`config.mk`:
```
export PLATFORM = ihp-sg13g2
export DESIGN_NAME = mfc_mode_sched_flat
export DESIGN_NICKNAME = d
export VERILOG_FILES = /design/src/rtl/mfc_mode_sched_pkg.sv /design/src/rtl/mfc_mode_sched_if.sv /design/src/rtl/mfc_mode_sched_alarm_ringer.sv /design/src/rtl/mfc_mode_sched.sv /design/src/flat_wrapper.sv
export SDC_FILE = /design/constraint.sdc
export NUM_CORES = 1
export LEC_CHECK = 0
export ABC_AREA = 1
export BUFFER_PORTS_ARGS = -buffer_cell sg13g2_buf_4
export CAP_MARGIN = 0
export CORE_AREA = 20 20 83 86
export DETAILED_ROUTE_END_ITERATION = 12
export DIE_AREA = 0 0 103 106
export GPL_TIMING_DRIVEN = 1
export PLACE_DENSITY = 0.49
export SLEW_MARGIN = 20
export SYNTH_ARGS = -nofsm -noshare
export SYNTH_HDL_FRONTEND = slang
export SYNTH_SLANG_ARGS = --single-unit
```
`constraint.sdc`:
```
create_clock -name MCLK -period 1.05 [get_ports MCLK]
set_input_delay 0.21 -clock MCLK [delete_from_list [all_inputs] [get_ports MCLK]]
set_output_delay 0.21 -clock MCLK [all_outputs]
set_load 0.05 [all_outputs]
```
`src/rtl/mfc_mode_sched_pkg.sv`:
```
// Shared encodings for the multi-function clock mode scheduler:
// mode values, button bit positions, editable field indices and button arbitration.
package mfc_pkg;

    typedef enum logic [1:0] {
        MODE_NORMAL  = 2'b00,
        MODE_CLK_SET = 2'b01,
        MODE_ALM_SET = 2'b10,
        MODE_SW      = 2'b11
    } mode_e;

    typedef enum logic [2:0] {
        BTN_UP     = 3'd0,
        BTN_DOWN   = 3'd1,
        BTN_LEFT   = 3'd2,
        BTN_RIGHT  = 3'd3,
        BTN_CENTER = 3'd4
    } btn_e;

    typedef enum logic [1:0] {
        FIELD_SEC = 2'd0,
        FIELD_MIN = 2'd1,
        FIELD_HR  = 2'd2
    } field_e;

    typedef enum logic [2:0] {
        ACT_NONE,
        ACT_UP,
        ACT_DOWN,
        ACT_RIGHT,
        ACT_LEFT,
        ACT_CENTER
    } act_e;

    localparam int NUM_BTN = 5;

    // Only one button acts per cycle; right outranks left so a rocked d-pad moves forward.
    function automatic act_e btn_priority(input logic [NUM_BTN-1:0] btn);
        if (btn[BTN_UP])     return ACT_UP;
        if (btn[BTN_DOWN])   return ACT_DOWN;
        if (btn[BTN_RIGHT])  return ACT_RIGHT;
        if (btn[BTN_LEFT])   return ACT_LEFT;
        if (btn[BTN_CENTER]) return ACT_CENTER;
        return ACT_NONE;
    endfunction

endpackage

```
`src/rtl/mfc_mode_sched_if.sv`:
```
// Signal bundle between the switch/button front end (master) and the mode scheduler (slave).
interface mfc_mode_sched_if;

    logic       sw_clk_set;
    logic       sw_alm_set;
    logic       sw_stopwatch;
    logic [4:0] btn_pulse;
    logic       tick_1hz;
    logic       alarm_match;

    logic [1:0] mode;
    logic [1:0] cursor;
    logic       set_inc;
    logic       set_dec;
    logic       set_tgt;
    logic       sw_run;
    logic       sw_clear;
    logic       alarm_armed;
    logic       alarm_ring;

    modport master (
        output sw_clk_set, sw_alm_set, sw_stopwatch, btn_pulse, tick_1hz, alarm_match,
        input  mode, cursor, set_inc, set_dec, set_tgt, sw_run, sw_clear,
               alarm_armed, alarm_ring
    );

    modport slave (
        input  sw_clk_set, sw_alm_set, sw_stopwatch, btn_pulse, tick_1hz, alarm_match,
        output mode, cursor, set_inc, set_dec, set_tgt, sw_run, sw_clear,
               alarm_armed, alarm_ring
    );

endinterface

```
`src/rtl/mfc_mode_sched_alarm_ringer.sv`:
```
// Alarm ringer: rising-edge detect on the time match, ring flag and a seconds
// down-counter that silences the alarm after RING_SEC ticks. Built only with MFC_ALARM_EN.
module mfc_alarm_ringer #(
    parameter int RING_SEC = 30
) (
    input  logic clk_i,
    input  logic rst_i,
    input  logic armed_i,
    input  logic match_i,
    input  logic block_i,
    input  logic tick_i,
    input  logic btn_any_i,
    output logic ring_o
);

    localparam int CW = $clog2(RING_SEC + 1);
    localparam logic [CW-1:0] RING_LOAD = CW'(RING_SEC);

    logic          match_q;
    logic          ring_q;
    logic [CW-1:0] cnt_q;
    logic          start_d;

    assign start_d = armed_i && match_i && !match_q && !block_i;

    always_ff @(posedge clk_i) begin
        if (rst_i) begin
            match_q <= 1'b0;
            ring_q  <= 1'b0;
            cnt_q   <= '0;
        end else begin
            match_q <= match_i;
            if (btn_any_i || !armed_i) begin
                ring_q <= 1'b0;
            end else if (start_d) begin
                ring_q <= 1'b1;
                cnt_q  <= RING_LOAD;
            end else if (ring_q && tick_i) begin
                if (cnt_q == CW'(1)) ring_q <= 1'b0;
                cnt_q <= cnt_q - CW'(1);
            end
        end
    end

    assign ring_o = ring_q;

endmodule

```
`src/rtl/mfc_mode_sched.sv`:
```
// Mode scheduler: switch-selected mode register, set-mode field cursor and command strobes.
// Build option MFC_ALARM_EN adds the alarm-set mode, arm toggle and ringer.
//
// state        | meaning
// MODE_NORMAL  | time of day; center toggles alarm arm
// MODE_CLK_SET | up/down strobe clock field, left/right move cursor
// MODE_ALM_SET | same as clock set, targeting alarm registers
// MODE_SW      | stopwatch; center run/stop, down clears when stopped
module mfc_mode_sched
    import mfc_pkg::*;
#(
    parameter int NUM_FIELDS = 3,
    parameter int RING_SEC   = 30
) (
    input  logic            MCLK,
    input  logic            RST,
    mfc_mode_sched_if.slave sched_if
);

    localparam logic [1:0] CUR_LAST = 2'(NUM_FIELDS - 1);

    mode_e      mode_q;
    mode_e      mode_d;
    logic [1:0] cursor_q;
    logic       set_inc_q;
    logic       set_dec_q;
    logic       set_tgt_q;
    logic       sw_run_q;
    logic       sw_clear_q;
    logic       armed_q;
    logic       ring;
    logic       btn_any;
    act_e       act;

    assign btn_any = |sched_if.btn_pulse;
    assign act     = btn_priority(sched_if.btn_pulse);

`ifdef MFC_ALARM_EN
    always_comb begin
        mode_d = MODE_NORMAL;
        if (sched_if.sw_clk_set)        mode_d = MODE_CLK_SET;
        else if (sched_if.sw_alm_set)   mode_d = MODE_ALM_SET;
        else if (sched_if.sw_stopwatch) mode_d = MODE_SW;
    end

    mfc_alarm_ringer #(
        .RING_SEC (RING_SEC)
    ) u_ringer (
        .clk_i     (MCLK),
        .rst_i     (RST),
        .armed_i   (armed_q),
        .match_i   (sched_if.alarm_match),
        .block_i   (mode_q == MODE_ALM_SET),
        .tick_i    (sched_if.tick_1hz),
        .btn_any_i (btn_any),
        .ring_o    (ring)
    );
`else
    always_comb begin
        mode_d = MODE_NORMAL;
        if (sched_if.sw_clk_set)        mode_d = MODE_CLK_SET;
        else if (sched_if.sw_stopwatch) mode_d = MODE_SW;
    end

    assign ring = 1'b0;

    logic unused_alarm;
    assign unused_alarm = ^{sched_if.sw_alm_set, sched_if.alarm_match, sched_if.tick_1hz};
`endif

    always_ff @(posedge MCLK) begin
        if (RST) begin
            mode_q     <= MODE_NORMAL;
            cursor_q   <= FIELD_SEC;
            set_inc_q  <= 1'b0;
            set_dec_q  <= 1'b0;
            set_tgt_q  <= 1'b0;
            sw_run_q   <= 1'b0;
            sw_clear_q <= 1'b0;
            armed_q    <= 1'b0;
        end else begin
            set_inc_q  <= 1'b0;
            set_dec_q  <= 1'b0;
            sw_clear_q <= 1'b0;
            mode_q     <= mode_d;
`ifdef MFC_ALARM_EN
            set_tgt_q  <= (mode_d == MODE_ALM_SET);
`endif
            // A pulse coinciding with a mode change or silencing the alarm does nothing else.
            if (mode_d != mode_q) begin
                if (mode_d == MODE_CLK_SET || mode_d == MODE_ALM_SET) cursor_q <= FIELD_SEC;
            end else if (!(ring && btn_any)) begin
                case (mode_q)
                    MODE_CLK_SET, MODE_ALM_SET: begin
                        case (act)
                            ACT_UP:    set_inc_q <= 1'b1;
                            ACT_DOWN:  set_dec_q <= 1'b1;
                            ACT_RIGHT: cursor_q  <= (cursor_q == CUR_LAST) ? 2'd0 : cursor_q + 2'd1;
                            ACT_LEFT:  cursor_q  <= (cursor_q == 2'd0) ? CUR_LAST : cursor_q - 2'd1;
                            default:   ;
                        endcase
                    end
                    MODE_SW: begin
                        if (act == ACT_CENTER)                sw_run_q   <= !sw_run_q;
                        else if (act == ACT_DOWN && !sw_run_q) sw_clear_q <= 1'b1;
                    end
                    default: begin
`ifdef MFC_ALARM_EN
                        if (act == ACT_CENTER) armed_q <= !armed_q;
`endif
                    end
                endcase
            end
        end
    end

    assign sched_if.mode        = mode_q;
    assign sched_if.cursor      = cursor_q;
    assign sched_if.set_inc     = set_inc_q;
    assign sched_if.set_dec     = set_dec_q;
    assign sched_if.set_tgt     = set_tgt_q;
    assign sched_if.sw_run      = sw_run_q;
    assign sched_if.sw_clear    = sw_clear_q;
    assign sched_if.alarm_armed = armed_q;
    assign sched_if.alarm_ring  = ring;

endmodule

```
`src/flat_wrapper.sv`:
```
// flat-port wrapper written by rule: the top's interface ports become plain ports
module mfc_mode_sched_flat import mfc_pkg::*;
#(
    parameter int NUM_FIELDS = 3,
    parameter int RING_SEC   = 30
)
  (MCLK, RST, sched_if_sw_clk_set, sched_if_sw_alm_set, sched_if_sw_stopwatch, sched_if_btn_pulse, sched_if_tick_1hz, sched_if_alarm_match, sched_if_mode, sched_if_cursor, sched_if_set_inc, sched_if_set_dec, sched_if_set_tgt, sched_if_sw_run, sched_if_sw_clear, sched_if_alarm_armed, sched_if_alarm_ring);
  mfc_mode_sched_if sched_if_i ();
  input  logic MCLK;
  input  logic RST;
  input wire logic [$bits(sched_if_i.sw_clk_set)-1:0] sched_if_sw_clk_set;
  input wire logic [$bits(sched_if_i.sw_alm_set)-1:0] sched_if_sw_alm_set;
  input wire logic [$bits(sched_if_i.sw_stopwatch)-1:0] sched_if_sw_stopwatch;
  input wire logic [$bits(sched_if_i.btn_pulse)-1:0] sched_if_btn_pulse;
  input wire logic [$bits(sched_if_i.tick_1hz)-1:0] sched_if_tick_1hz;
  input wire logic [$bits(sched_if_i.alarm_match)-1:0] sched_if_alarm_match;
  output wire logic [$bits(sched_if_i.mode)-1:0] sched_if_mode;
  output wire logic [$bits(sched_if_i.cursor)-1:0] sched_if_cursor;
  output wire logic [$bits(sched_if_i.set_inc)-1:0] sched_if_set_inc;
  output wire logic [$bits(sched_if_i.set_dec)-1:0] sched_if_set_dec;
  output wire logic [$bits(sched_if_i.set_tgt)-1:0] sched_if_set_tgt;
  output wire logic [$bits(sched_if_i.sw_run)-1:0] sched_if_sw_run;
  output wire logic [$bits(sched_if_i.sw_clear)-1:0] sched_if_sw_clear;
  output wire logic [$bits(sched_if_i.alarm_armed)-1:0] sched_if_alarm_armed;
  output wire logic [$bits(sched_if_i.alarm_ring)-1:0] sched_if_alarm_ring;
  assign sched_if_i.sw_clk_set = sched_if_sw_clk_set;
  assign sched_if_i.sw_alm_set = sched_if_sw_alm_set;
  assign sched_if_i.sw_stopwatch = sched_if_sw_stopwatch;
  assign sched_if_i.btn_pulse = sched_if_btn_pulse;
  assign sched_if_i.tick_1hz = sched_if_tick_1hz;
  assign sched_if_i.alarm_match = sched_if_alarm_match;
  assign sched_if_mode = sched_if_i.mode;
  assign sched_if_cursor = sched_if_i.cursor;
  assign sched_if_set_inc = sched_if_i.set_inc;
  assign sched_if_set_dec = sched_if_i.set_dec;
  assign sched_if_set_tgt = sched_if_i.set_tgt;
  assign sched_if_sw_run = sched_if_i.sw_run;
  assign sched_if_sw_clear = sched_if_i.sw_clear;
  assign sched_if_alarm_armed = sched_if_i.alarm_armed;
  assign sched_if_alarm_ring = sched_if_i.alarm_ring;
  mfc_mode_sched #(.NUM_FIELDS(NUM_FIELDS), .RING_SEC(RING_SEC)) u_core (.MCLK(MCLK), .RST(RST), .sched_if(sched_if_i));
endmodule
```
======== Word level (Yosys, flattened, before mapping) ========
Cells that the tools add are included.
storage, ports and cells
  register bits ........................... 8
  bits of input ports ..................... 12
  output and inout port bits .............. 11
  logic and storage cells ................. 71
cells by class
  add/sub/neg operators ................... 2
  eq/ne operators ......................... 13
  muxes and demuxes ....................... 36
  bitwise logic cells ..................... 3
  reduce and logical (&&, ||, !) cells .... 11
operator list
  cell                                                  number
  2-to-1 mux 3 bit                                      10
  2-to-1 mux 1 bit                                      18
  2-to-1 mux 2 bit                                      7
  equality test 2 bit (second input constant)           4
  equality test 3 x 2 -> 1 bit (second input constant)  2
  equality test 3 bit (second input constant)           2
  AND reduction 3 bit                                   2
  equality test 2 x 1 -> 1 bit (second input constant)  2
  one-hot mux 2 bit (2 select lines)                    1
  OR reduction 4 bit                                    1
  equality test 3 x 1 -> 1 bit (second input constant)  1
  NOT 1 bit                                             3
  nonzero test 3 bit                                    1
  OR reduction 3 bit                                    1
  adder 2 x 1 -> 2 bit (second input constant)          1
  logical NOT 2 bit                                     1
  inequality test 2 bit                                 1
  inequality test 2 bit (second input constant)         1
  nonzero test 2 bit                                    1
  OR reduction 2 bit                                    1
  subtractor 2 x 1 -> 2 bit (second input constant)     1
  logical AND 1 bit                                     1
  logical NOT 1 bit                                     1
  logical OR 1 bit                                      1

======== Logic depth before layout (Yosys ltp) ========
Gate-level depths: netlist of run 1.
  depth after elaboration ................. 20
  depth in mapped cells ................... 10
  mapped depth without buffers ............ 10

======== Worst setup path after synthesis of run 1 ========
Ideal clock, no wire load.
  path type ............................... flip-flop to flip-flop
  from .................................... reg u_core.mode_q[1], in the netlist u_core.sched_if.mode[1]
  to ...................................... reg u_core.cursor_q[0], in the netlist u_core.sched_if.cursor[0]
  library setup time ...................... 0.118 ns
  data arrival time ....................... 0.844 ns
  required time ........................... 0.932 ns
  setup slack ............................. 0.088 ns
  cell stages (with the launch flop) ...... 9
  buffers on the path ..................... 0
  cell sequence ........................... dfrbpq_1 -> inv_2 -> nand3_1 -> nor2b_2 -> nand3_1 -> nand2_2 -> nand2_1 -> nand2_2 -> nor2b_2
on the way
  word-level cells in the longest chain between the ends .. 4
ends and longest elaborated chain
  element                                                              RTL line              text
  from (decl)                                                          mfc_mode_sched.sv:22  mode_e mode_q;
  from (signal assigned)                                               mfc_mode_sched.sv:85  mode_q <= mode_d;
  equality test 2 x 1 -> 1 bit or equality test 2 bit (tied branches)  mfc_mode_sched.sv:93  case (mode_q)
  OR reduction 2 bit                                                   mfc_mode_sched.sv:93
  nonzero test 2 bit (no line)                                         -
  AND reduction 3 bit (no line)                                        -
  to (signal assigned)                                                 mfc_mode_sched.sv:98  ACT_RIGHT: cursor_q <= (cursor_q == CUR_LAST) ? 2'd0 : cursor_q + 2'd1;
  to (signal assigned)                                                 mfc_mode_sched.sv:99  ACT_LEFT: cursor_q <= (cursor_q == 2'd0) ? CUR_LAST : cursor_q - 2'd1;
  to (decl)                                                            mfc_mode_sched.sv:24  logic [1:0] cursor_q;
Parallel ways exist; a longest one is shown, timed or not.
A chain may end at the register's enable or synchronous reset.

======== Final worst setup path of run 1 ========
  from .................................... reg u_core.mode_q[1], in the netlist u_core.sched_if.mode[1]
  to ...................................... reg u_core.cursor_q[1], in the netlist u_core.sched_if.cursor[1]
The elaborated chain is that of the path after synthesis.

==> results.md, run 1 <==
* Vias in the first global route at 573
* I/O pins at 23
* Die footprint at 10920 sq um
* Syn Area/Cell at 12.75 sq um
* LEAKAGE at 157.6 nW
* Fin. Hold Viols at 0
* Htree depth at 1
* Type of the most critical hold path: primary input to flip-flop
* Starting DRC count in detailed routing at 18
* Global Route Usage Sum at 0.02794
* Largest family of logic cells by synthesized area: simple AND/OR/NAND/NOR gates
* Via/cell ratio at 4.752
* Longest Clk Path Bufs at 2
* Relative slew slack at 0.9411
* First-pass GRT wire length at 3.268 mm
* FMAX at 1126 MHz
* Cell-internal power at 542.3 uW
* Clock sinks at 8
* Reg2reg end: u_core.sched_if.cursor[1]
* DP Area at 1295 sq um
* Worst setup EP type: flip-flop
* Routed wire length per instance at 17.28 microns
* TritonCTS clock tree: built
* Hold_sp: RST
* Num tapcells at 0
* Kind of critical path: flip-flop to flip-flop
* Root buf cell: buf_2
* Clock transition at path regs at 0.05 ns
* Cts repair resizes at 0
* Post-CTS setup buffers at 0
* Net Sw Frac at 0.2219
* Clock power share at 0.170
* DRT Metal2 WL at 937 microns
* Maximum VDD drop at 1.078 mV
* Remaining antenna violation count at 0
* XOR/XNOR share of the synthesized area at 0
* Metal4 routed WL at 0 microns
* Cts hold-fix bufs at 0
* Register area share after synthesis at 0.3843
* Sw Pwr at 154.7 uW
* Top sig layer: Metal3
* Post-route cell area at 1323 sq um
* Port Buffers at 16
* Synth Cell Area at 1020 sq um
* R2R depth at 8
* Post-Route WL at 1.814 mm
* Unrepaired setup endpoints after global routing: no
* Die Wd at 103 microns
* Fillers at 267
* Fraction of layout cells with a size suffix above 1 at 0.3905
* Min Tclk post-route at 0.8878 ns
* Antenna diode instance count at 0
* R2r setup slk at 0.16 ns
* Status: finished, final reports clean
* Seq pwr share at 0.619
* Yosys cell types at 20
* Area growth, synth to finish at 29.72%
* Hold depth at 2
* Clock buffer count from CTS at 3
* Compound-Gate Fraction of Synth Area at 0.05872
* Slew of the pin with the lowest slew margin at 0.1476 ns
* CP arrival at 0.92 ns
* Comb power frac at 0.211
* CP max FO at 4
* Worst Hold Path EP: u_core.sched_if.mode[1]
* DRC violations left at 0
* Row count at 16
* Initial core utilization at 0.2702
* Post-synthesis simple-gate area fraction at 0.4520
* Hold_ws at 0.2006 ns
* Final clock skew at 0.0008866 ns
* Cell count after synthesis at 80
* Via count at 499
* Largest net degree at the start of global routing at 6
* Worst endpoint required time at 1.09 ns
* Die Y at 106 microns
* Nets@finish at 119
* GPL Wtd Cong at 0.4925
* Post-synthesis mux area share at 0
* Clock latency on the worst-skew pair at 0.15 ns
* Max Cap Viol at 0
* Final Setup Violations at 0
* Initial antenna violation count at 0
* Max-fanout violation count at 0
* Core area at 3774 sq um
* TNS Setup at 0 ns
* Total of warnings raised by yosys at 1
* GR Overflow Total at 0
* Max-slew violations at 0
* Final period util at 0.8456
* PwrDens at 527.1 nW/um^2
* Dpl hpwl at 1.605 mm
* Metal3 WL at 877 microns
* Pre-antenna DRT Iters at 2
* Critical path launch point type: flip-flop
* RR Startpoint: u_core.sched_if.mode[1]
* Flops & latches, synth at 8
[metal layers]
layer,vias to the layer above,track usage
Metal5,-,0
Metal4,0,0
Metal3,0,0.04641
Metal2,210,0.06851
Metal1,289,-
[power by group through the flow]
stage / registers [mW] / clock network [mW] / logic (mW)
5_1_grt: 0.432 / 0.138 / 0.163
3_5_place_dp: 0.437 / 0 / 0.148
3_3_place_gp: 0.437 / 0 / 0.148
2_1_floorplan: 0.455 / 0 / 0.0827
4_1_cts: 0.432 / 0.124 / 0.148
6_report: 0.432 / 0.119 / 0.147
[synth_stat cells, drive strengths merged]
cell / instances / share of area
nand3: 7 / 0.062
nand2: 22 / 0.18
dfrbpq: 8 / 0.38
nor4: 1 / 0.011
nor2: 12 / 0.10
nand2b: 1 / 0.014
o21ai: 1 / 0.0089
a21oi: 5 / 0.050
nand3b: 1 / 0.012
nor2b: 5 / 0.062
tielo: 1 / 0.0071
inv: 11 / 0.069
nor3: 1 / 0.0089
buf: 3 / 0.021
tiehi: 1 / 0.0071
[state kept, by name, summed over array words and instances (netlist names)]
name,flops
u_core.sched_if.sw_run,1
u_core.sched_if.set_inc,1
u_core.sched_if.sw_clear,1
u_core.sched_if.set_dec,1
u_core.sched_if.mode,2
u_core.sched_if.cursor,2
[through the flow]
step | total power, mW | std cells | util | setup slack, ns
floorplan | 0.5381 | 89 | - | 0.08798
global placement | 0.5852 | 102 | 0.3433 | 0.09889
detailed placement | 0.5853 | 102 | 0.3433 | 0.1106
CTS | 0.7037 | 105 | 0.3505 | 0.1547
global route | 0.7338 | 105 | 0.3505 | 0.08474
finish | 0.6972 | 105 | 0.3505 | 0.1622
[cells in the final DEF, fill, tap and decap left out, types with 3 or more instances in the layout]
cell type,count
inv_1,7
nand2_2,7
buf_2,3
nor2_1,8
a21oi_1,4
nor2_2,4
tielo,3
nand2_1,15
nor2b_2,5
dfrbpq_1,8
inv_2,3
nand3_1,7
buf_4,16
tiehi,8
[cell type report]
class | count | area (sq um) | share of cell area
tie cells | 11 | 79.83 | 0.06036
clock buffers | 3 | 27.22 | 0.02058
inverters | 11 | 70.76 | 0.05350
repair buffers | 16 | 232.2 | 0.1756
multi-input cells | 56 | 520.7 | 0.3937
flip-flops and latches | 8 | 391.9 | 0.2963
[kinds of logic (layout without fill, tap and decap cells)]
kind of cell | count (synthesis) | count (layout)
AND/OR/NAND/NOR | 50 | 50
other | 2 | 11
AO/OA/AOI/OAI | 6 | 6
buffers and inverters | 14 | 30
flip-flops | 8 | 8
[worst max-delay path, cell delays in order, from the launching register on]
cell and delay (ns):
dfrbpq_1 0.22, inv_2 0.05, nand3_1 0.13, nor2b_2 0.13
nand3_1 0.05, nand2_2 0.06, nand2_1 0.04, nand2_1 0.06
nor2b_2 0.04
[worst max-delay path by stage]
stage                             from  cells after the start  slack, ns                        end
5_1_grt        u_core.sched_if.mode[1]                      8       0.08  u_core.sched_if.cursor[0]
3_3_place_gp     sched_if_btn_pulse[3]                      8        0.1  u_core.sched_if.cursor[0]
4_1_cts        u_core.sched_if.mode[1]                      8       0.15  u_core.sched_if.cursor[1]
6_report       u_core.sched_if.mode[1]                      8       0.16  u_core.sched_if.cursor[1]
2_1_floorplan  u_core.sched_if.mode[1]                      8       0.09  u_core.sched_if.cursor[0]
3_5_place_dp       sched_if_sw_clk_set                     11       0.11  u_core.sched_if.cursor[1]
Note: power is estimated with default switching activity, not from simulation.
==> run 2: changes to the inputs <==
- clock period: 1.05 -> 0.9 ns (I/O delays scaled with it)
==> results.md, run 2 (same netlist as run 1, synthesis figures left out) <==
* Longest Clk Path Bufs at 2 (unchanged)
* Status: finished, final reports clean
* Worst endpoint required time at 0.94 ns (-0.15 ns)
* Hold depth at 2 (unchanged)
* Die Y at 106 microns (unchanged)
* TritonCTS clock tree: built
* Maximum VDD drop at 1.612 mV (+50%)
* Vias in the first global route at 539 (-5.9%)
* Post-route cell area at 1384 sq um (+4.7%)
* FMAX at 1178 MHz (+4.6%)
* RR Startpoint: u_core.sched_if.mode[1]
* Pre-antenna DRT Iters at 4 (+2)
* Max-slew violations at 0 (unchanged)
* Clock sinks at 8 (unchanged)
* Routed wire length per instance at 17.63 microns (+2.1%)
* GPL Wtd Cong at 0.4972 (+0.95%)
* Final Setup Violations at 0 (unchanged)
* Fin. Hold Viols at 0 (unchanged)
* Unrepaired setup endpoints after global routing: yes
* GR Overflow Total at 0 (unchanged)
* Min Tclk post-route at 0.8488 ns (-0.03903 ns)
* Htree depth at 1 (unchanged)
* Via count at 519 (+4.0%)
* Critical path launch point type: flip-flop
* Final period util at 0.9431 (+0.09756)
* Largest net degree at the start of global routing at 6 (unchanged)
* R2R depth at 8 (unchanged)
* I/O pins at 23 (unchanged)
* Slew of the pin with the lowest slew margin at 0.1394 ns (-0.008219 ns)
* Hold_sp: RST
* Most frequent cells in the layout: buf_4 (16), nand2_1 (15), tiehi (8)
* Antenna diode instance count at 0 (unchanged)
* Num tapcells at 0 (unchanged)
* R2r setup slk at 0.05 ns (-0.11 ns)
* Die footprint at 10920 sq um (unchanged)
* Post-CTS setup buffers at 0 (unchanged)
* Core area at 3774 sq um (unchanged)
* Remaining antenna violation count at 0 (unchanged)
* Area growth, synth to finish at 35.77%
* Via/cell ratio at 4.676 (-1.6%)
* Nets@finish at 124 (+4.2%)
* Final clock skew at 0.001714 ns (+0.0008278 ns)
* DP Area at 1335 sq um (+3.1%)
* Clock latency on the worst-skew pair at 0.15 ns (about the same)
* Global Route Usage Sum at 0.02822 (+0.0002890)
* Initial antenna violation count at 0 (unchanged)
* Relative slew slack at 0.9444 (+0.003279)
* Root buf cell: buf_2
* Die Wd at 103 microns (unchanged)
* Kind of critical path: flip-flop to flip-flop
* Row count at 16 (unchanged)
* LEAKAGE at 153.2 nW (-2.8%)
* TNS Setup at 0 ns (unchanged)
* CP arrival at 0.88 ns (-0.04 ns)
* Commonest non-fill, non-tap cell in the layout: buf_4
* Dpl hpwl at 1.712 mm (+6.7%)
* Fraction of layout cells with a size suffix above 1 at 0.4054 (+0.01493)
* First-pass GRT wire length at 3.290 mm (+0.67%)
* Max-fanout violation count at 0 (unchanged)
* Reg2reg end: u_core.sched_if.cursor[1]
* DRC violations left at 0 (unchanged)
* Type of the most critical hold path: primary input to flip-flop
* Initial core utilization at 0.2702 (unchanged)
* Max Cap Viol at 0 (unchanged)
* PwrDens at 605.8 nW/um^2 (+15%)
* Clock transition at path regs at 0.05 ns (about the same)
* Placement Setup Slack at -0.02376 ns (-0.1344 ns)
* CP max FO at 4 (unchanged)
* Starting DRC count in detailed routing at 19 (+1)
* Clock buffer count from CTS at 3 (unchanged)
* Worst setup EP type: flip-flop
* Post-Route WL at 1.957 mm (+7.9%)
* PnR worst setup slack at 0.05120 ns (-0.1110 ns)
* Port Buffers at 16 (unchanged)
* Worst Hold Path EP: u_core.sched_if.mode[1]
==> run 2: cell count changes in the layout (fill, tap and decap cells not counted), sizes merged <==
cell / delta
buf: +6
==> run 2: routing by layer <==
layer | GRT usage | vias to the layer above | wire length (microns)
Metal5 | 0 | - | 0
Metal4 | 0 | 0 | 11
Metal3 | 0.04279 | 2 | 894
Metal2 | 0.07494 | 216 | 1050
Metal1 | - | 301 | -
==> run 2: power breakdown <==
| part | total [mW] | switching (mW) | internal (mW) |
|---|---|---|---|
| Clock | 0.152 | 0.0738 | 0.0782 |
| Sequential | 0.505 | 0.00812 | 0.497 |
| Combinational | 0.181 | 0.105 | 0.0757 |
==> run 2: layout make-up <==
class	instances	area [sq um]
fill	264	2390
multi-input combinational	56	531.6
sequential	8	395.5
timing repair buffer	21	268.5
tie	11	79.83
inverter	11	74.39
clock buffer	4	34.47
==> run 2: worst max-delay path, stage by stage, from the launching register on <==
cell,delay (ns)
dfrbpq_2,0.22
inv_4,0.04
nand3_1,0.11
nor2b_2,0.13
nand3_1,0.05
nand2_2,0.07
nand2_1,0.04
nand2_1,0.06
nor2b_2,0.04
==> run 2: timing repair <==
item	4_1_cts	5_1_grt
resized for setup	0	3
endpoints found under the setup margin	0	3
hold buffers	0	0
==> run 2: stage by stage <==
stage                     hold WS, ns  instances    util  power (mW)
after global placement         0.3012        107  0.3538      0.6898
after global routing           0.1666        111  0.3668      0.8798
final                          0.1742        111  0.3668      0.8386
after detailed placement       0.2983        107  0.3538      0.6920
after CTS                      0.1694        111  0.3630      0.8438
after floorplan                0.2358         89       -      0.6297
==> run 2: worst max path at each step <==
stage / start / end / slack, ns / depth (start not counted)
after detailed placement: sched_if_btn_pulse[3] / u_core.sched_if.cursor[0] / -0.02 / 8
after global routing: u_core.sched_if.mode[1] / u_core.sched_if.cursor[1] / -0.01 / 8
after floorplan: u_core.sched_if.cursor[0] / u_core.sched_if.cursor[1] / 0.006 / 7
final: u_core.sched_if.mode[1] / u_core.sched_if.cursor[1] / 0.05 / 8
after CTS: u_core.sched_if.mode[1] / u_core.sched_if.cursor[1] / 0.04 / 8
after global placement: sched_if_btn_pulse[3] / u_core.sched_if.cursor[0] / -0.02 / 8
==> run 3: changes to the inputs <==
- MAX_ROUTING_LAYER: default -> Metal4
- REMOVE_ABC_BUFFERS: default -> 1
==> results.md, run 3 (same netlist as run 1, synthesis figures left out) <==
* Area growth, synth to finish at 38.61%
* PwrDens at 587.1 nW/um^2 (-3.1%)
* Fraction of layout cells with a size suffix above 1 at 0.4123 (+0.006875)
* Die Y at 106 microns (unchanged)
* Die footprint at 10920 sq um (unchanged)
* Metal4 Use GR at 0 (unchanged)
* TNS Setup at 0 ns (unchanged)
* Vias in the first global route at 599 (+11%)
* PnR worst setup slack at 0.04501 ns (-0.006187 ns)
* Core area at 3774 sq um (unchanged)
* TritonCTS clock tree: built
* Most frequent cells in the layout: buf_4 (16), nand2_1 (12), nand2_2 (10)
* Commonest non-fill, non-tap cell in the layout: buf_4
* Num tapcells at 0 (unchanged)
* Pwr Total at 829.8 uW (-1.1%)
* Clock buffer count from CTS at 3 (unchanged)
* CP arrival at 0.89 ns (about the same)
* Clock sinks at 8 (unchanged)
* Htree depth at 1 (unchanged)
* Fillers at 263 (-0.38%)
* Layout Cells excl Fill at 114 (+2.7%)
* Nets@finish at 128 (+3.2%)
* I/O pins at 23 (unchanged)
* Relative slew slack at 0.9411 (-0.003255)
* FMAX at 1170 MHz (-0.72%)
* GPL Wtd Cong at 0.6191 (+25%)
* Global Route Usage Sum at 0.04155 (+0.01333)
* Gr busiest metal: Metal2
* Post-Route WL at 1.958 mm (about the same)
* DRC violations left at 0 (unchanged)
* Max-slew violations at 0 (unchanged)
* First-pass GRT wire length at 3.448 mm (+4.8%)
* CP max FO at 4 (unchanged)
* Clock transition at path regs at 0.05 ns (about the same)
* Routed wire length per instance at 17.18 microns (-2.6%)
* Worst setup EP type: flip-flop
* DP Area at 1332 sq um (-0.27%)
* Final period util at 0.9500 (+0.006875)
* Number of cells after detailed placement at 107 (unchanged)
* Unrepaired setup endpoints after global routing: yes
* Metal2 Usage GRT at 0.07494 (unchanged)
* Die Wd at 103 microns (unchanged)
* Remaining antenna violation count at 0 (unchanged)
* Largest net degree at the start of global routing at 6 (unchanged)
* Status: finished, final reports clean
* Kind of critical path: flip-flop to flip-flop
* Max-fanout violation count at 0 (unchanged)
* Hold_ws at 0.1719 ns (-0.002265 ns)
* Min Tclk post-route at 0.8550 ns (+0.006187 ns)
* GR Overflow Total at 0 (unchanged)
* Row count at 16 (unchanged)
* Max Cap Viol at 0 (unchanged)
* Metal3 usage in global routing at 0.04740 (+0.004608)
* Final Setup Violations at 0 (unchanged)
* Root buf cell: buf_2
* Longest Clk Path Bufs at 2 (unchanged)
* Worst endpoint required time at 0.93 ns (about the same)
* Final clock skew at 0.002324 ns (+0.0006092 ns)
* Slew of the pin with the lowest slew margin at 0.1476 ns (+0.008161 ns)
* Placement Setup Slack at -0.007008 ns (+0.01675 ns)
* Port Buffers at 16 (unchanged)
* LEAKAGE at 152.5 nW (-0.42%)
* Via/cell ratio at 4.368 (-6.6%)
* Post-route cell area at 1413 sq um (+2.1%)
* Initial antenna violation count at 0 (unchanged)
* Antenna diode instance count at 0 (unchanged)
* Starting DRC count in detailed routing at 14 (-5)
* Type of the most critical hold path: primary input to flip-flop
* Fin. Hold Viols at 0 (unchanged)
* Maximum VDD drop at 1.644 mV (+2.0%)
* Initial core utilization at 0.2702 (unchanged)
* Pre-antenna DRT Iters at 3 (-1)
* Via count at 498 (-4.0%)
* Clock latency on the worst-skew pair at 0.15 ns (about the same)
* Dpl hpwl at 1.707 mm (-0.33%)
* Critical path launch point type: flip-flop
* Fin util at 0.3745 (+0.007692)
==> run 3: changes by cell type in the layout (fill, tap and decap cells not counted) <==
cell,previous run,this run
nor2_1,7,8
nand2_1,15,12
nor2_2,5,4
buf_1,6,9
nand2_2,7,10
==> run 3: worst max-delay path: stages (launching register included) <==
cell	delay [ns]
dfrbpq_2	0.21
inv_4	0.03
nand3_1	0.12
nor2b_2	0.12
nand3_1	0.05
nand2_2	0.08
nand2_2	0.04
nand2_2	0.04
nor2b_2	0.04
==> run 3: final timing paths <==
| check | cells after the start | end | startpoint | slack (ns) |
|---|---|---|---|---|
| max | 8 | u_core.sched_if.cursor[0] | u_core.sched_if.mode[1] | 0.05 |
| min | 2 | u_core.sched_if.mode[1] | RST | 0.17 |
| max reg2reg | 8 | u_core.sched_if.cursor[0] | u_core.sched_if.mode[1] | 0.05 |
| min reg2reg | 1 | u_core.sched_if.sw_clear | u_core.sched_if.sw_run | 0.32 |
==> run 3: layer usage <==
layer / up-vias / wire, microns / share of wire
Metal2: 190 / 1073 / 0.55
Metal5: - / 0 / 0
Metal1: 308 / - / -
Metal4: 0 / 0 / 0
Metal3: 0 / 885 / 0.45
==> run 3: repair_timing <==
| item | CTS | global route |
|---|---|---|
| hold buffers | 0 | 0 |
| resized for setup | 1 | 6 |
| setup buffers | 0 | 5 |
| pin swaps | 1 | 3 |
| endpoints found under the setup margin | 1 | 5 |
==> run 3: layout make-up <==
type	instances	area (sq um)	share of cell area
sequential	8	395.5	0.2798
multi-input combinational	56	538.9	0.3813
tie	11	79.83	0.05648
clock buffer	3	27.22	0.01926
timing repair buffer	25	297.6	0.2105
inverter	11	74.39	0.05263
==> run 3: power by group <==
part	total, mW	internal (mW)	switching (mW)
sequential	0.505	0.498	0.00766
combinational	0.186	0.0796	0.107
clock	0.138	0.0658	0.0723
